===== config.mk =====
export PLATFORM = asap7
export DESIGN_NAME = wb_unit
export DESIGN_NICKNAME = d
export VERILOG_FILES = /design/src/rtl/simplerisc_pkg.sv /design/src/rtl/reg_file_16x32.sv /design/src/rtl/wb_unit.sv
export SDC_FILE = /design/constraint.sdc
export NUM_CORES = 1
export LEC_CHECK = 0
export ABC_AREA = 1
export BUFFER_PORTS_ARGS = -buffer_cell BUFx2_ASAP7_75t_R
export CORE_AREA = 1 1 34.9 38.4
export CORNER = TC
export CTS_BUF_LIST = BUFx8_ASAP7_75t_R
export CTS_CLUSTER_SIZE = 14
export DETAILED_ROUTE_END_ITERATION = 8
export DIE_AREA = 0 0 35.9 39.4
export MAX_ROUTING_LAYER = M5
export PLACE_DENSITY = 0.6
export SYNTH_ARGS = -nofsm -noshare
export SYNTH_HDL_FRONTEND = slang
export SYNTH_SLANG_ARGS = --single-unit

===== constraint.sdc =====
# times in ps, capacitances in fF
create_clock -name clk -period 420 [get_ports clk]
set_input_delay 42 -clock clk [delete_from_list [all_inputs] [get_ports clk]]
set_output_delay 42 -clock clk [all_outputs]
set_load 5 [all_outputs]

===== src/rtl/simplerisc_pkg.sv =====
// Shared constants and types for the SimpleRisc register-writeback slice.
// Configuration macro: WB_BYPASS_EN (see wb_unit.sv).
package simplerisc_pkg;

  localparam int NUM_REGS = 16;
  localparam int RA_IDX   = 15;
  localparam int XLEN     = 32;
  localparam int ADDR_W   = $clog2(NUM_REGS);

  // Destination-register field inside the instruction word.
  localparam int RD_HI = 25;
  localparam int RD_LO = 22;

  typedef enum logic [0:0] {
    IDLE    = 1'b0,
    LD_WAIT = 1'b1
  } wb_state_t;

  // One register-file write request.
  typedef struct packed {
    logic              en;
    logic [ADDR_W-1:0] addr;
    logic [XLEN-1:0]   data;
  } wr_req_t;

  // Return address stored by call; wraps modulo 2^XLEN.
  function automatic logic [XLEN-1:0] ret_addr(input logic [XLEN-1:0] pc);
    return pc + XLEN'(4);
  endfunction

endpackage


===== src/rtl/reg_file_16x32.sv =====
// 16x32 architectural register file: one synchronous write port, two
// asynchronous read ports, synchronous clear. No register is hard-wired.
module reg_file_16x32
  import simplerisc_pkg::*;
(
  input  logic              clk,
  input  logic              reset,
  input  logic              we,
  input  logic [ADDR_W-1:0] waddr,
  input  logic [XLEN-1:0]   wdata,
  input  logic [ADDR_W-1:0] raddr_a,
  input  logic [ADDR_W-1:0] raddr_b,
  output logic [XLEN-1:0]   rdata_a,
  output logic [XLEN-1:0]   rdata_b
);

  logic [XLEN-1:0] regs [NUM_REGS];

  // Storage update: clear everything on reset, otherwise commit the write.
  // NOTE: the storage is reset on purpose because the architecture defines
  // every register as zero after reset; this keeps it in flops, not a RAM.
  always_ff @(posedge clk) begin
    if (reset) begin
      for (int i = 0; i < NUM_REGS; i++) begin
        regs[i] <= '0;
      end
    end else if (we) begin
      // NOTE: non-blocking assignment so every reader of regs in this edge
      // sees the pre-edge value, exactly like real flops.
      regs[waddr] <= wdata;
    end
  end

  assign rdata_a = regs[raddr_a];
  assign rdata_b = regs[raddr_b];

endmodule


===== src/rtl/wb_unit.sv =====
// Register-writeback stage of the single-cycle SimpleRisc core.
// Owns the register file, selects the write source (call / load / ALU),
// stalls the core while load data is outstanding and counts retirements.
// Configuration macro: WB_BYPASS_EN -- when defined, a write committed at the
// coming edge is forwarded to both read ports in the same cycle.
module wb_unit
  import simplerisc_pkg::*;
(
  input  logic              clk,
  input  logic              reset,
  input  logic              wb_valid,
  output logic              wb_ready,
  input  logic [XLEN-1:0]   inst,
  input  logic [XLEN-1:0]   PC,
  input  logic [XLEN-1:0]   aluResult,
  input  logic              isWb,
  input  logic              isLd,
  input  logic              isCall,
  input  logic              ld_valid,
  input  logic [XLEN-1:0]   ld_data,
  input  logic [ADDR_W-1:0] rd_addr_a,
  input  logic [ADDR_W-1:0] rd_addr_b,
  output logic [XLEN-1:0]   rd_data_a,
  output logic [XLEN-1:0]   rd_data_b,
  output logic              wr_en,
  output logic [ADDR_W-1:0] wr_addr,
  output logic [XLEN-1:0]   wr_data,
  output logic [XLEN-1:0]   retired
);

  wb_state_t         state, state_nxt;
  logic [ADDR_W-1:0] pend_rd;
  logic              latch_rd;
  logic              retire;
  wr_req_t           wr;
  logic [ADDR_W-1:0] inst_rd;
  logic [XLEN-1:0]   store_a, store_b;

  // Only the rd field of the instruction matters at writeback.
  assign inst_rd = inst[RD_HI:RD_LO];
  logic unused_inst;
  assign unused_inst = ^{inst[XLEN-1:RD_HI+1], inst[RD_LO-1:0]};

  assign wb_ready = (state == IDLE);

  // Next-state, write-source selection and retire decision.
  always_comb begin
    // NOTE: every output of this block gets a default first, so no path
    // leaves a value unassigned and no latch is inferred.
    state_nxt = state;
    latch_rd  = 1'b0;
    retire    = 1'b0;
    wr        = '0;
    unique case (state)
      IDLE: begin
        if (wb_valid) begin
          if (isCall) begin
            wr     = '{en: 1'b1, addr: ADDR_W'(RA_IDX), data: ret_addr(PC)};
            retire = 1'b1;
          end else if (isLd) begin
            latch_rd  = 1'b1;
            state_nxt = LD_WAIT;
          end else if (isWb) begin
            wr     = '{en: 1'b1, addr: inst_rd, data: aluResult};
            retire = 1'b1;
          end else begin
            retire = 1'b1;
          end
        end
      end
      LD_WAIT: begin
        if (ld_valid) begin
          wr        = '{en: 1'b1, addr: pend_rd, data: ld_data};
          retire    = 1'b1;
          state_nxt = IDLE;
        end
      end
      default: state_nxt = IDLE;
    endcase
    // Nothing is committed while reset is asserted, including a late load.
    if (reset) begin
      wr = '0;
    end
  end

  assign wr_en   = wr.en;
  assign wr_addr = wr.addr;
  assign wr_data = wr.data;

  // FSM state, pending load destination and retirement counter.
  always_ff @(posedge clk) begin
    if (reset) begin
      state   <= IDLE;
      pend_rd <= '0;
      retired <= '0;
    end else begin
      state <= state_nxt;
      if (latch_rd) begin
        pend_rd <= inst_rd;
      end
      if (retire) begin
        retired <= retired + XLEN'(1);
      end
    end
  end

  reg_file_16x32 u_rf (
    .clk     (clk),
    .reset   (reset),
    .we      (wr.en),
    .waddr   (wr.addr),
    .wdata   (wr.data),
    .raddr_a (rd_addr_a),
    .raddr_b (rd_addr_b),
    .rdata_a (store_a),
    .rdata_b (store_b)
  );

  // Read ports: stored contents, optionally forwarded from the pending write.
`ifdef WB_BYPASS_EN
  always_comb begin
    rd_data_a = (wr.en && (rd_addr_a == wr.addr)) ? wr.data : store_a;
    rd_data_b = (wr.en && (rd_addr_b == wr.addr)) ? wr.data : store_b;
  end
`else
  always_comb begin
    rd_data_a = store_a;
    rd_data_b = store_b;
  end
`endif

endmodule


# Yosys cells after proc, flatten, opt, wreduce, memory -nomap -nowiden
# Memories as Yosys holds them, arrays and structs flattened.
# Index checks and enable logic that the tools add are counted.
[word_totals]
register_bits = 37
mem_bits_rw = 512
in_bits = 143
out_inout_bits = 134
wordCells = 34
n_memories = 1
[memory_table]
columns = ["name", "words", "word_bits", "rd", "rd_ports_with_merged_regs", "write_ports", "line_no", "text"]
rows = [
  ["u_rf.regs", 16, 32, 2, 0, 16, "reg_file_16x32.sv:17", "logic [XLEN-1:0] regs [NUM_REGS];"],
]
[classes]
n_addsub = 2
n_mux = 26
bitwise_logic = 1
n_reduce_logical = 1
[ops]
columns = ["cell", "count"]
rows = [
  ["two-way mux 37 bit", 6],
  ["one-hot mux 37 bit (2 select lines)", 1],
  ["adder 32 x 1 -> 32 bit, second input constant", 1],
  ["adder 32 x 3 -> 32 bit, second input constant", 1],
  ["two-way mux 32 bit", 1],
  ["OR reduction 32 bit", 1],
  ["two-way mux 1 bit", 15],
  ["two-way mux 4 bit", 1],
  ["one-hot mux 1 bit (2 select lines)", 2],
  ["NOT 1 bit", 1],
]

# Depth between registers and ports, before layout
# Gate-level depths: netlist (run 1).
[depth]
word_depth = 11
ltp_mapped = 13
mapped_depth_nobuf = 11

# Hierarchy
# A second synthesis (run 1) with hierarchy kept.
[hier_totals]
cells_unflattened = 4500
area_unflattened_um2 = 579.453
[modules_own_cells]
columns = ["mod", "instances", "cells_per_inst", "area_per_inst_um2"]
rows = [
  ["reg_file_16x32", 1, 3913, 517.123],
  ["wb_unit", 1, 587, 62.330],
]

# Worst setup path before layout (run 1)
# No wires, ideal clock.
[synth_timing]
path_kind = "reg2out"
from = "reg state"
to = "out wr_data[12]"
arrival_time_ps = 375.0
t_required_ps = 378.0
slack_ps = 3.0
stages_incl_launch_ff = 10
n_path_buf = 3
path_cell_list = "DFFHQNx1 AND2x2 OA21x2 BUFx6f BUFx2 OA21x2 OA21x2 OAI21x1 BUFx2 INVx1"
[synth_between]
elab_chain_cells = 3
[synth_lines]
columns = ["item", "line_no", "text"]
rows = [
  ["start, declared", "wb_unit.sv:31", "wb_state_t state, state_nxt;"],
  ["start signal, assigned", "wb_unit.sv:97", "state <= state_nxt;"],
  ["NOT 1 bit", "-", ""],
  ["one-hot mux 37 bit (2 select lines) (*)", "wb_unit.sv:54", "unique case (state)"],
  ["two-way mux 37 bit (*)", "wb_unit.sv:81", "if (reset) begin"],
  ["end, declared", "wb_unit.sv:27", "output logic [XLEN-1:0] wr_data,"],
]
# Mark *: on every way between the ends. The rest lies on a longest branch, timed or not.

# Worst setup path after layout (run 1)
[layout_timing]
from = "in rd_addr_b[0]"
to = "out rd_data_b[13]"
[layout_between]
elab_chain_cells = 1
[layout_lines]
columns = ["item", "line_no", "text"]
rows = [
  ["start, declared", "wb_unit.sv:22", "input logic [ADDR_W-1:0] rd_addr_b,"],
  ["memory read (16 x 32 bit)", "-", ""],
  ["end, declared", "wb_unit.sv:24", "output logic [XLEN-1:0] rd_data_b,"],
]
# Every way passes these cells.

==> results of run 1 <==
-- metal layers --
layer | share of wire | track usage
M3 | 0.48 | 0.2671
M2 | 0.37 | 0.3043
M7 | 0 | -
M4 | 0.13 | 0.05099
M6 | 0 | -
M5 | 0.020 | 0.02174
-- where the power goes --
group	internal (mW)	switching, mW	total (mW)
Combinational	0.268	0.431	0.700
Clock	0.699	0.594	1.29
Sequential	1.57	0.00568	1.57
Total	2.54	1.03	3.57
-- kinds of logic after synthesis --
kind of cell / synth area share
simple gates: 0.1973
buf+inv: 0.1026
compound gates: 0.3751
xor+xnor: 0.004812
flops: 0.3202
-- how the worst max path moves through the flow --
stage / start / end / cells after the start
after floorplan: state / wr_data[12] / 9
after CTS: state / wr_data[25] / 9
after global placement: isWb / u_rf.regs[8][9] / 12
final: rd_addr_b[0] / rd_data_b[13] / 8
after detailed placement: isWb / u_rf.regs[10][5] / 11
after global routing: state / wr_data[28] / 9
-- area by class of cell --
cell class                      instances  area, µm²  share of cell area
Multi-Input combinational cell       2868      288.7              0.5347
Sequential cell                       549      160.1              0.2965
Timing Repair Buffer                  454      41.44             0.07674
Inverter                              508      23.05             0.04269
Clock buffer                           85      14.87             0.02754
Tap cell                              346      10.09             0.01869
Clock inverter                         35      1.706            0.003159
-- metrics by stage --
| stage | util | power [mW] |
|---|---|---|
| final | 0.4280 | 3.567 |
| after global routing | 0.4280 | 3.639 |
| after CTS | 0.4270 | 3.562 |
| after detailed placement | 0.4128 | 2.310 |
| after global placement | 0.4128 | 2.310 |
| after floorplan | - | 2.148 |
-- repair_timing --
action,in CTS,in global routing
endpoints found under the setup margin,20,36
pin swaps,3,6
resized for setup,10,16
hold buffers,10,0
setup buffers,4,10
endpoints found under the hold margin,5,0
-- worst min-delay path: stages --
cell     delay [ps]
BUFx2            17
NAND2x1          13
OR2x2            32
AOI21x1          13
-- registers in the layout (all words and copies together) (netlist names) --
| register | cells |
|---|---|
| retired | 32 |
| u_rf.regs | 512 |
| pend_rd | 4 |
| state | 1 |
-- cells in the final DEF (no fill, tap or decap), types with 8 or more instances in the layout --
master / count
AND2x2: 19
AND3x1: 104
AND4x1: 8
AO21x1: 427
AO32x1: 64
AOI21x1: 163
BUFx2: 242
BUFx3: 140
BUFx6f: 63
BUFx8: 85
DFFHQNx1: 549
INVx1: 494
INVx2: 37
NAND2x1: 577
NAND3x1: 21
NOR2x1: 118
NOR2x2: 24
OA21x2: 547
OAI21x1: 513
OAI22x1: 41
OR3x1: 190
XNOR2x2: 8
==> metrics.csv, run 1 <==
metric,value,unit
cell mode on critical path,OA21x2,
post-synth top area share,0.3202,
Clock Latency Late Sink,94,ps
WL final,16000,µm
detailed placer's ending HPWL,10300,µm
WHS Path Cells,4,
Final Max Tran Viols,0,
Synth area leader,DFFHQNx1,
Starting Density,0.3963,
reg2reg start,state,
first-pass GRT wire length,22410,µm
FF-to-FF End,u_rf.regs[10][5],
violated checks,negative setup slack,
cell family with most CP delay,buffers and inverters,
total CTS buffers,71,
CTS root buffer,BUFx8,
Die Span X,35.90,µm
Max clock buf depth,3,
Clock Skew,6.417,ps
Die H,39.40,µm
GRT Residual Overflow,0,
die area,1414,µm²
htree depth,3,
critical path class,input port to output port,
DR vias/cell,8.286,
Final ANT Viol Nets,0,
VDD IR max,2.001,mV
post-synthesis sequential area ratio,0.3202,
number of global-route vias before repair,34767,
CP max-delay cell,OA21x2,
setup slack after layout,-5.905,ps
RSZ-0062 raised after global routing,yes,
mean post-synth cell area,0.1168,µm²
post-route clock period utilization,1.014,
DP Area,520.7,µm²
Fillers,6614,
worst slew pin tran,197.3,ps
routability cong.,0.6382,
nets,4595,
"non-filler cells, final",4845,
Post-synth top flop,DFFHQNx1,
"Max FO, Critical Path",76,
Arrival @ worst endpoint,384,ps
FMAX,2348,MHz
CTS tree,done,
Hold WC Path Type,input port to flop,
crit path launch type,input port,
hold endpoint,state,
Buf/Inv on CP,4,
CP endpoint kind,output port,
LEAKAGE,496.4,nW
clock slew seen by the registers of the worst setup and hold paths,14,ps
final setup TNS,-28.46,ps
largest net degree at the start of global routing,77,
# IOs,277,
Setup Viol. Count Final,8,
ys async rst share,0,
P&R area growth vs syn,8.009,%
routed wire length per instance,3.302,µm
Yosys cell types,35,
cell count after synthesis,4279,
hold_ws,11.81,ps
top-count cell post-synth,NAND2x1,
M3 routed WL,7674,µm
"top cells by area, synth","DFFHQNx1 32%, OAI21x1 12%, OA21x2 11%, NAND2x1 10%, AO21x1 7.5%",
final hold vios,0,
Port Buffers,248,
hold path startpoint,isLd,
core area,1262,µm²
flop-to-flop setup slack,13,ps
worst-path cell chain,"BUFx6f, INVx6, BUFx24, OA21x2, OA21x2, OR3x1, AO32x1, BUFx2",
DRC viols,0,
Antenna Cells,0,
Pre-Repair DR Iteration Count,4,
placed cell count,4701,
WL M2,5877,µm
DR WL M4,2120,µm
YS warnings,1,
via count,40145,
design area,539.9,µm²
1st-iter DRT viols,598,
clk sinks,549,
Max-slew headroom,0.3835,
cells on worst reg2reg path,10,
status,"finished, violations left",
Total GRT Usage,0.1721,
MaxCap Viol Count,0,
Synth Register Bits,549,
share of post-route cells with drive strength above 1,0.2696,
"worst slack, placed",14.51,ps
Max stage delay on crit path,47,ps
Pwr per Cell Area,6606,nW/µm²
min Tclk post-route,425.9,ps
FP Rows,138,
Syn Nets,4422,
synthesized area,499.9,µm²
"Req. time, crit path",378,ps
most frequent cells after synthesis,"579 x NAND2x1, 549 x DFFHQNx1, 547 x OA21x2, 513 x OAI21x1, 480 x INVx1",
(Power assumes the default switching activity.)
==> run 2, diff against run 1 <==
--- a/config.mk
+++ b/config.mk
@@ -5,7 +5,7 @@
 export SDC_FILE = /design/constraint.sdc
 export NUM_CORES = 1
 export LEC_CHECK = 0
-export ABC_AREA = 1
+export ABC_AREA = 0
 export BUFFER_PORTS_ARGS = -buffer_cell BUFx2_ASAP7_75t_R
 export CORE_AREA = 1 1 34.9 38.4
 export CORNER = TC
==> run 2 against run 1 <==
  * The run now ends clean
  * Cell count fell by 3.0%
  * Sequential share of layout area is 0.13 points higher
  * Combinational power fell by 3%
  * Critical path depth fell by 1
  * Maximum frequency grew 1.7%
  * Register-to-register slack improved by 12 ps
  * Design area shrank 0.43%
  * Clock-buffer cell count increased by 7
  * Total power grew 2.9%
  * Largest cell class unchanged
  * Largest power group unchanged
==> metrics.csv, run 2 <==
metric,value,unit
via count,41245,
worst slew pin tran,297.6,ps
htree depth,3,
Arrival @ worst endpoint,377,ps
CTS root buffer,BUFx8,
total CTS buffers,72,
Synth area leader,DFFHQNx1,
Pre-Repair DR Iteration Count,5,
Yosys cell types,49,
most frequent cells in the layout,"559 x AO21x1, 549 x DFFHQNx1, 507 x OA211x2",
max FFs per register,512,
Clock Skew,5.555,ps
YS warnings,1,
die area,1414,µm²
largest net degree at the start of global routing,123,
clock slew seen by the registers of the worst setup and hold paths,14,ps
critical path class,flop to output port,
Die Span X,35.90,µm
"most common cell after layout, fill and taps aside",AO21x1,
grt M2 use,0.3101,
routability cong.,0.6547,
DR vias/cell,8.777,
top flop regs,"u_rf.regs (512), retired (32), pend_rd (4)",
largest reg by FF count,u_rf.regs,
Final Power,3.670,mW
"top cells by area, synth","DFFHQNx1 32%, OA211x2 12%, AO21x1 9.8%, NAND2x1 7.9%, OA21x2 6.4%",
Max-slew headroom,0.07012,
post-synth top area share,0.3203,
"Max FO, Critical Path",6,
routed wire length per instance,3.340,µm
Max clock buf depth,3,
Die H,39.40,µm
Final Max Tran Viols,0,
CP endpoint kind,output port,
cell count after synthesis,4191,
mean post-synth cell area,0.1193,µm²
Antenna Cells,0,
Final ANT Viol Nets,0,
1st-iter DRT viols,1081,
# IOs,277,
WL final,15700,µm
post-synthesis sequential area ratio,0.3203,
Starting Density,0.3962,
status,"finished, final reports clean",
ys async rst share,0,
final setup TNS,0,ps
Total GRT Usage,0.1672,
crit path launch type,flop,
DRC viols,0,
clk sinks,549,
share of post-route cells with drive strength above 1,0.3545,
detailed placer's ending HPWL,9953,µm
most frequent cells after synthesis,"560 x AO21x1, 549 x DFFHQNx1, 507 x OA211x2, 454 x NAND2x1, 365 x BUFx2",
VDD IR max,2.519,mV
CTS tree,done,
core area,1262,µm²
P&R area growth vs syn,7.555,%
GRT Residual Overflow,0,
Clock Latency Late Sink,95,ps
number of global-route vias before repair,34721,
Port Buffers,248,
post-route clock period utilization,0.9967,
RSZ-0062 raised after global routing,yes,
synthesized area,499.8,µm²
top-count cell post-synth,AO21x1,
MaxCap Viol Count,0,
FMAX,2389,MHz
min Tclk post-route,418.6,ps
Setup Viol. Count Final,0,
Syn Nets,4334,
Pwr per Cell Area,6826,nW/µm²
Synth Register Bits,549,
first-pass GRT wire length,21990,µm
Hold WC Path Type,input port to flop,
M3 GRT Util,0.2543,
"Req. time, crit path",378,ps
final hold vios,0,
global route hottest layer,M2,
nets,4444,
FP Rows,138,
Post-synth top flop,DFFHQNx1,
M4 Use GR,0.03797,
LEAKAGE,536.5,nW
run 2: power by group:
part,internal [mW],switching [mW]
registers,1.60,0.0225
clock network,0.758,0.610
logic,0.283,0.399
total,2.64,1.03
run 2: worst paths after layout:
check / start / to / slack, ps / cells after the start
worst min-delay path: ld_valid / state / 11 / 4
worst max register to register: state / u_rf.regs[9][16] / 25 / 8
worst min register to register: u_rf.regs[8][15] / u_rf.regs[8][15] / 63 / 2
worst max-delay path: state / wr_data[14] / 1 / 7
run 2: cell type report:
type                    count  area, µm²
fillers                  6375      724.0
multi-input cells        2880      289.8
flip-flops and latches    549      160.1
repair buffers            479      45.37
clock buffers              92      16.10
inverters                 319      14.29
well taps                 346      10.09
clock inverters            34      1.895
run 2: per-layer routing:
layer,wire (µm),part of all wire
M4,1855,0.12
M5,352,0.022
M6,0,0
M7,0,0
M3,7450,0.47
M2,6039,0.38
run 2: kinds of logic after synthesis:
kind of cell    count (synthesis)  share of synthesized area
simple gates                 1106                     0.1972
xor+xnor                       39                    0.01263
compound gates               1735                     0.3689
flops                         549                     0.3203
buf+inv                       762                     0.1010
run 2: per-stage QoR:
step                  util  setup slack (ps)  cell area, µm²  instances  hold slack, ps
floorplan                -             31.23           499.8       4191           60.91
global placement    0.4084             27.96           515.3       4540           62.53
detailed placement  0.4084             31.51           515.3       4540           62.60
CTS                 0.4252            -3.742           536.4       4693          0.7856
global route        0.4261            -11.94           537.6       4699           4.714
finish              0.4261             1.392           537.6       4699           10.85
run 2: worst max-delay path: stages (launching register included):
cell and delay [ps]:
DFFHQNx1 65, AND2x4 33, AND3x4 31, AND2x4 23, AO222x2 56, NAND2x2 28, INVx1 13, BUFx3 25
run 2: repair_timing:
| item | 4_1_cts | 5_1_grt |
|---|---|---|
| endpoints found under the hold margin | 22 | 0 |
| gates cloned | 0 | 1 |
| pin swaps | 9 | 9 |
| setup endpoints to repair | 29 | 13 |
| hold buffers | 13 | 0 |
| setup buffers | 14 | 5 |
| gates resized for setup | 26 | 21 |
==> run 3, diff against run 2 <==
--- a/config.mk
+++ b/config.mk
@@ -7,14 +7,13 @@
 export LEC_CHECK = 0
 export ABC_AREA = 0
 export BUFFER_PORTS_ARGS = -buffer_cell BUFx2_ASAP7_75t_R
-export CORE_AREA = 1 1 34.9 38.4
+export CORE_AREA = 1 1 28.4 31.4
 export CORNER = TC
-export CTS_BUF_LIST = BUFx8_ASAP7_75t_R
 export CTS_CLUSTER_SIZE = 14
 export DETAILED_ROUTE_END_ITERATION = 8
-export DIE_AREA = 0 0 35.9 39.4
+export DIE_AREA = 0 0 29.4 32.4
 export MAX_ROUTING_LAYER = M5
-export PLACE_DENSITY = 0.6
+export PLACE_DENSITY = 0.83
 export SYNTH_ARGS = -nofsm -noshare
 export SYNTH_HDL_FRONTEND = slang
 export SYNTH_SLANG_ARGS = --single-unit
==> run 3 against run 2 <==
  * Maximum frequency fell by 0.56%
  * Core utilization grew 21 points
  * Largest power group unchanged
  * Register-to-register slack worse by 6 ps
  * The run now ends with max-slew violations, negative setup slack unresolved
  * Sequential share of layout area up 0.57 points
  * Clock-buffer cell count down 45
  * Clock skew increased by 5.1 ps
==> metrics.csv, run 3 (same netlist as run 2, synthesis figures left out) <==
metric,value,unit
status,"finished, violations left",
violated checks,"max-slew violations, negative setup slack",
Clock Latency Late Sink,100,ps
MaxCap Viol Count,0,
WHS Path Cells,4,
Final Power,3.599,mW
Setup Viol. Count Final,1,
GRT Residual Overflow,0,
M3 routed WL,7166,µm
LEAKAGE,526.6,nW
DR vias/cell,9.109,
routed wire length per instance,3.175,µm
Max clock buf depth,3,
Clock Skew,10.70,ps
P&R area growth vs syn,5.536,%
setup slack after layout,-0.9534,ps
Multi-input gate area,289.8,µm²
routability cong.,0.6677,
CP endpoint kind,output port,
Total GRT Usage,0.2269,
RSZ-0062 raised after global routing,yes,
VDD IR max,4.511,mV
WL final,14360,µm
Die Span X,29.40,µm
Pwr per Cell Area,6822,nW/µm²
Starting Density,0.6049,
DR WL M4,2600,µm
clk sinks,549,
worst-path cell chain,"AND2x4, AND3x4, AND2x4, AO222x2, NAND2x2, INVx2, BUFx6f",
"Req. time, crit path",378,ps
post-route clock period utilization,1.002,
cell family with most CP delay,simple AND/OR/NAND/NOR gates,
Die H,32.40,µm
FMAX,2376,MHz
register area,160.1,µm²
hold path startpoint,ld_data[0],
clock slew seen by the registers of the worst setup and hold paths,13,ps
CTS tree,done,
Max-slew headroom,-0.2345,
Final ANT Viol Nets,0,
max FFs per register,512,
die area,952.6,µm²
WL M2,4161,µm
first-pass GRT wire length,20550,µm
number of global-route vias before repair,34925,
largest net degree at the start of global routing,215,
via count,41200,
Max stage delay on crit path,66,ps
FP Rows,112,
# IOs,277,
Setup crit start,state,
cell mode on critical path,AND2x4,
crit path launch type,flop,
Top Metal Used,M5,
detailed placer's ending HPWL,8973,µm
total CTS buffers,45,
min Tclk post-route,421.0,ps
Fillers,4206,
Crit. path cell count,7,
Buf/Inv on CP,2,
CP max-delay cell,DFFHQNx1,
"Max FO, Critical Path",6,
final setup TNS,-0.9534,ps
Hold WC Path Type,input port to flop,
reg2reg start,state,
cells on worst reg2reg path,8,
nets,4383,
Antenna Cells,0,
Final Max Tran Viols,75,
final hold vios,0,
Pre-Repair DR Iteration Count,5,
"most common cell after layout, fill and taps aside",AO21x1,
CTS root buffer,BUFx8,
1st-iter DRT viols,1215,
top flop regs,"u_rf.regs (512), retired (32), pend_rd (4)",
worst slew pin tran,395.0,ps
critical path class,flop to output port,
largest reg by FF count,u_rf.regs,
Port Buffers,248,
share of post-route cells with drive strength above 1,0.3435,
DRC viols,0,
core area,826.3,µm²
most frequent cells in the layout,"560 x AO21x1, 549 x DFFHQNx1, 507 x OA211x2",
Arrival @ worst endpoint,379,ps
htree depth,2,
[run 3: worst register-to-register path, stage by stage (launching register included)]
cell	delay, ps
DFFHQNx1	67
INVx3	13
BUFx3	26
NAND2x1	49
OAI22x1	50
OR4x1	61
BUFx3	53
OAI21x1	39
OA21x2	28
[run 3: power by group]
group	switching [mW]	internal, mW
combinational	0.389	0.275
sequential	0.0230	1.60
clock	0.582	0.726
[run 3: final timing paths]
check / endpoint / slack (ps)
setup / recovery: wr_data[14] / -1
hold / removal: u_rf.regs[13][0] / 8
setup reg to reg: u_rf.regs[9][6] / 19
hold reg to reg: u_rf.regs[10][12] / 63
[run 3: timing repair]
item	4_1_cts	5_1_grt
pin swaps	3	5
endpoints found under the hold margin	10	0
setup buffers	12	14
resized for setup	22	16
hold buffers	14	0
setup endpoints to repair	28	14
[run 3: layout make-up]
cell class              count  share of cell area
repair buffers            445             0.07642
flip-flops and latches    549              0.3035
multi-input cells        2880              0.5493
clock buffers              47             0.02720
well taps                 281             0.01553
inverters                 319             0.02714
clock inverters             2           0.0008845
[run 3: through the flow]
step	utilization	hold WS [ps]	setup WS, ps	area, µm²	instances
final	0.6384	7.523	-0.9534	527.5	4523
after global routing	0.6384	6.999	-7.583	527.5	4523
after CTS	0.6357	5.120	-2.559	525.3	4508
after detailed placement	0.6144	62.63	30.66	507.6	4433
after global placement	0.6144	62.62	33.14	507.6	4433
after floorplan	-	60.91	31.23	499.8	4191
[run 3: routing by layer]
layer	vias to the layer above	global-route usage
M1	14760	-
M2	21963	0.3816
M3	4084	0.3709
M4	393	0.06116
M5	0	0.03180
M6	0	-
M7	-	-
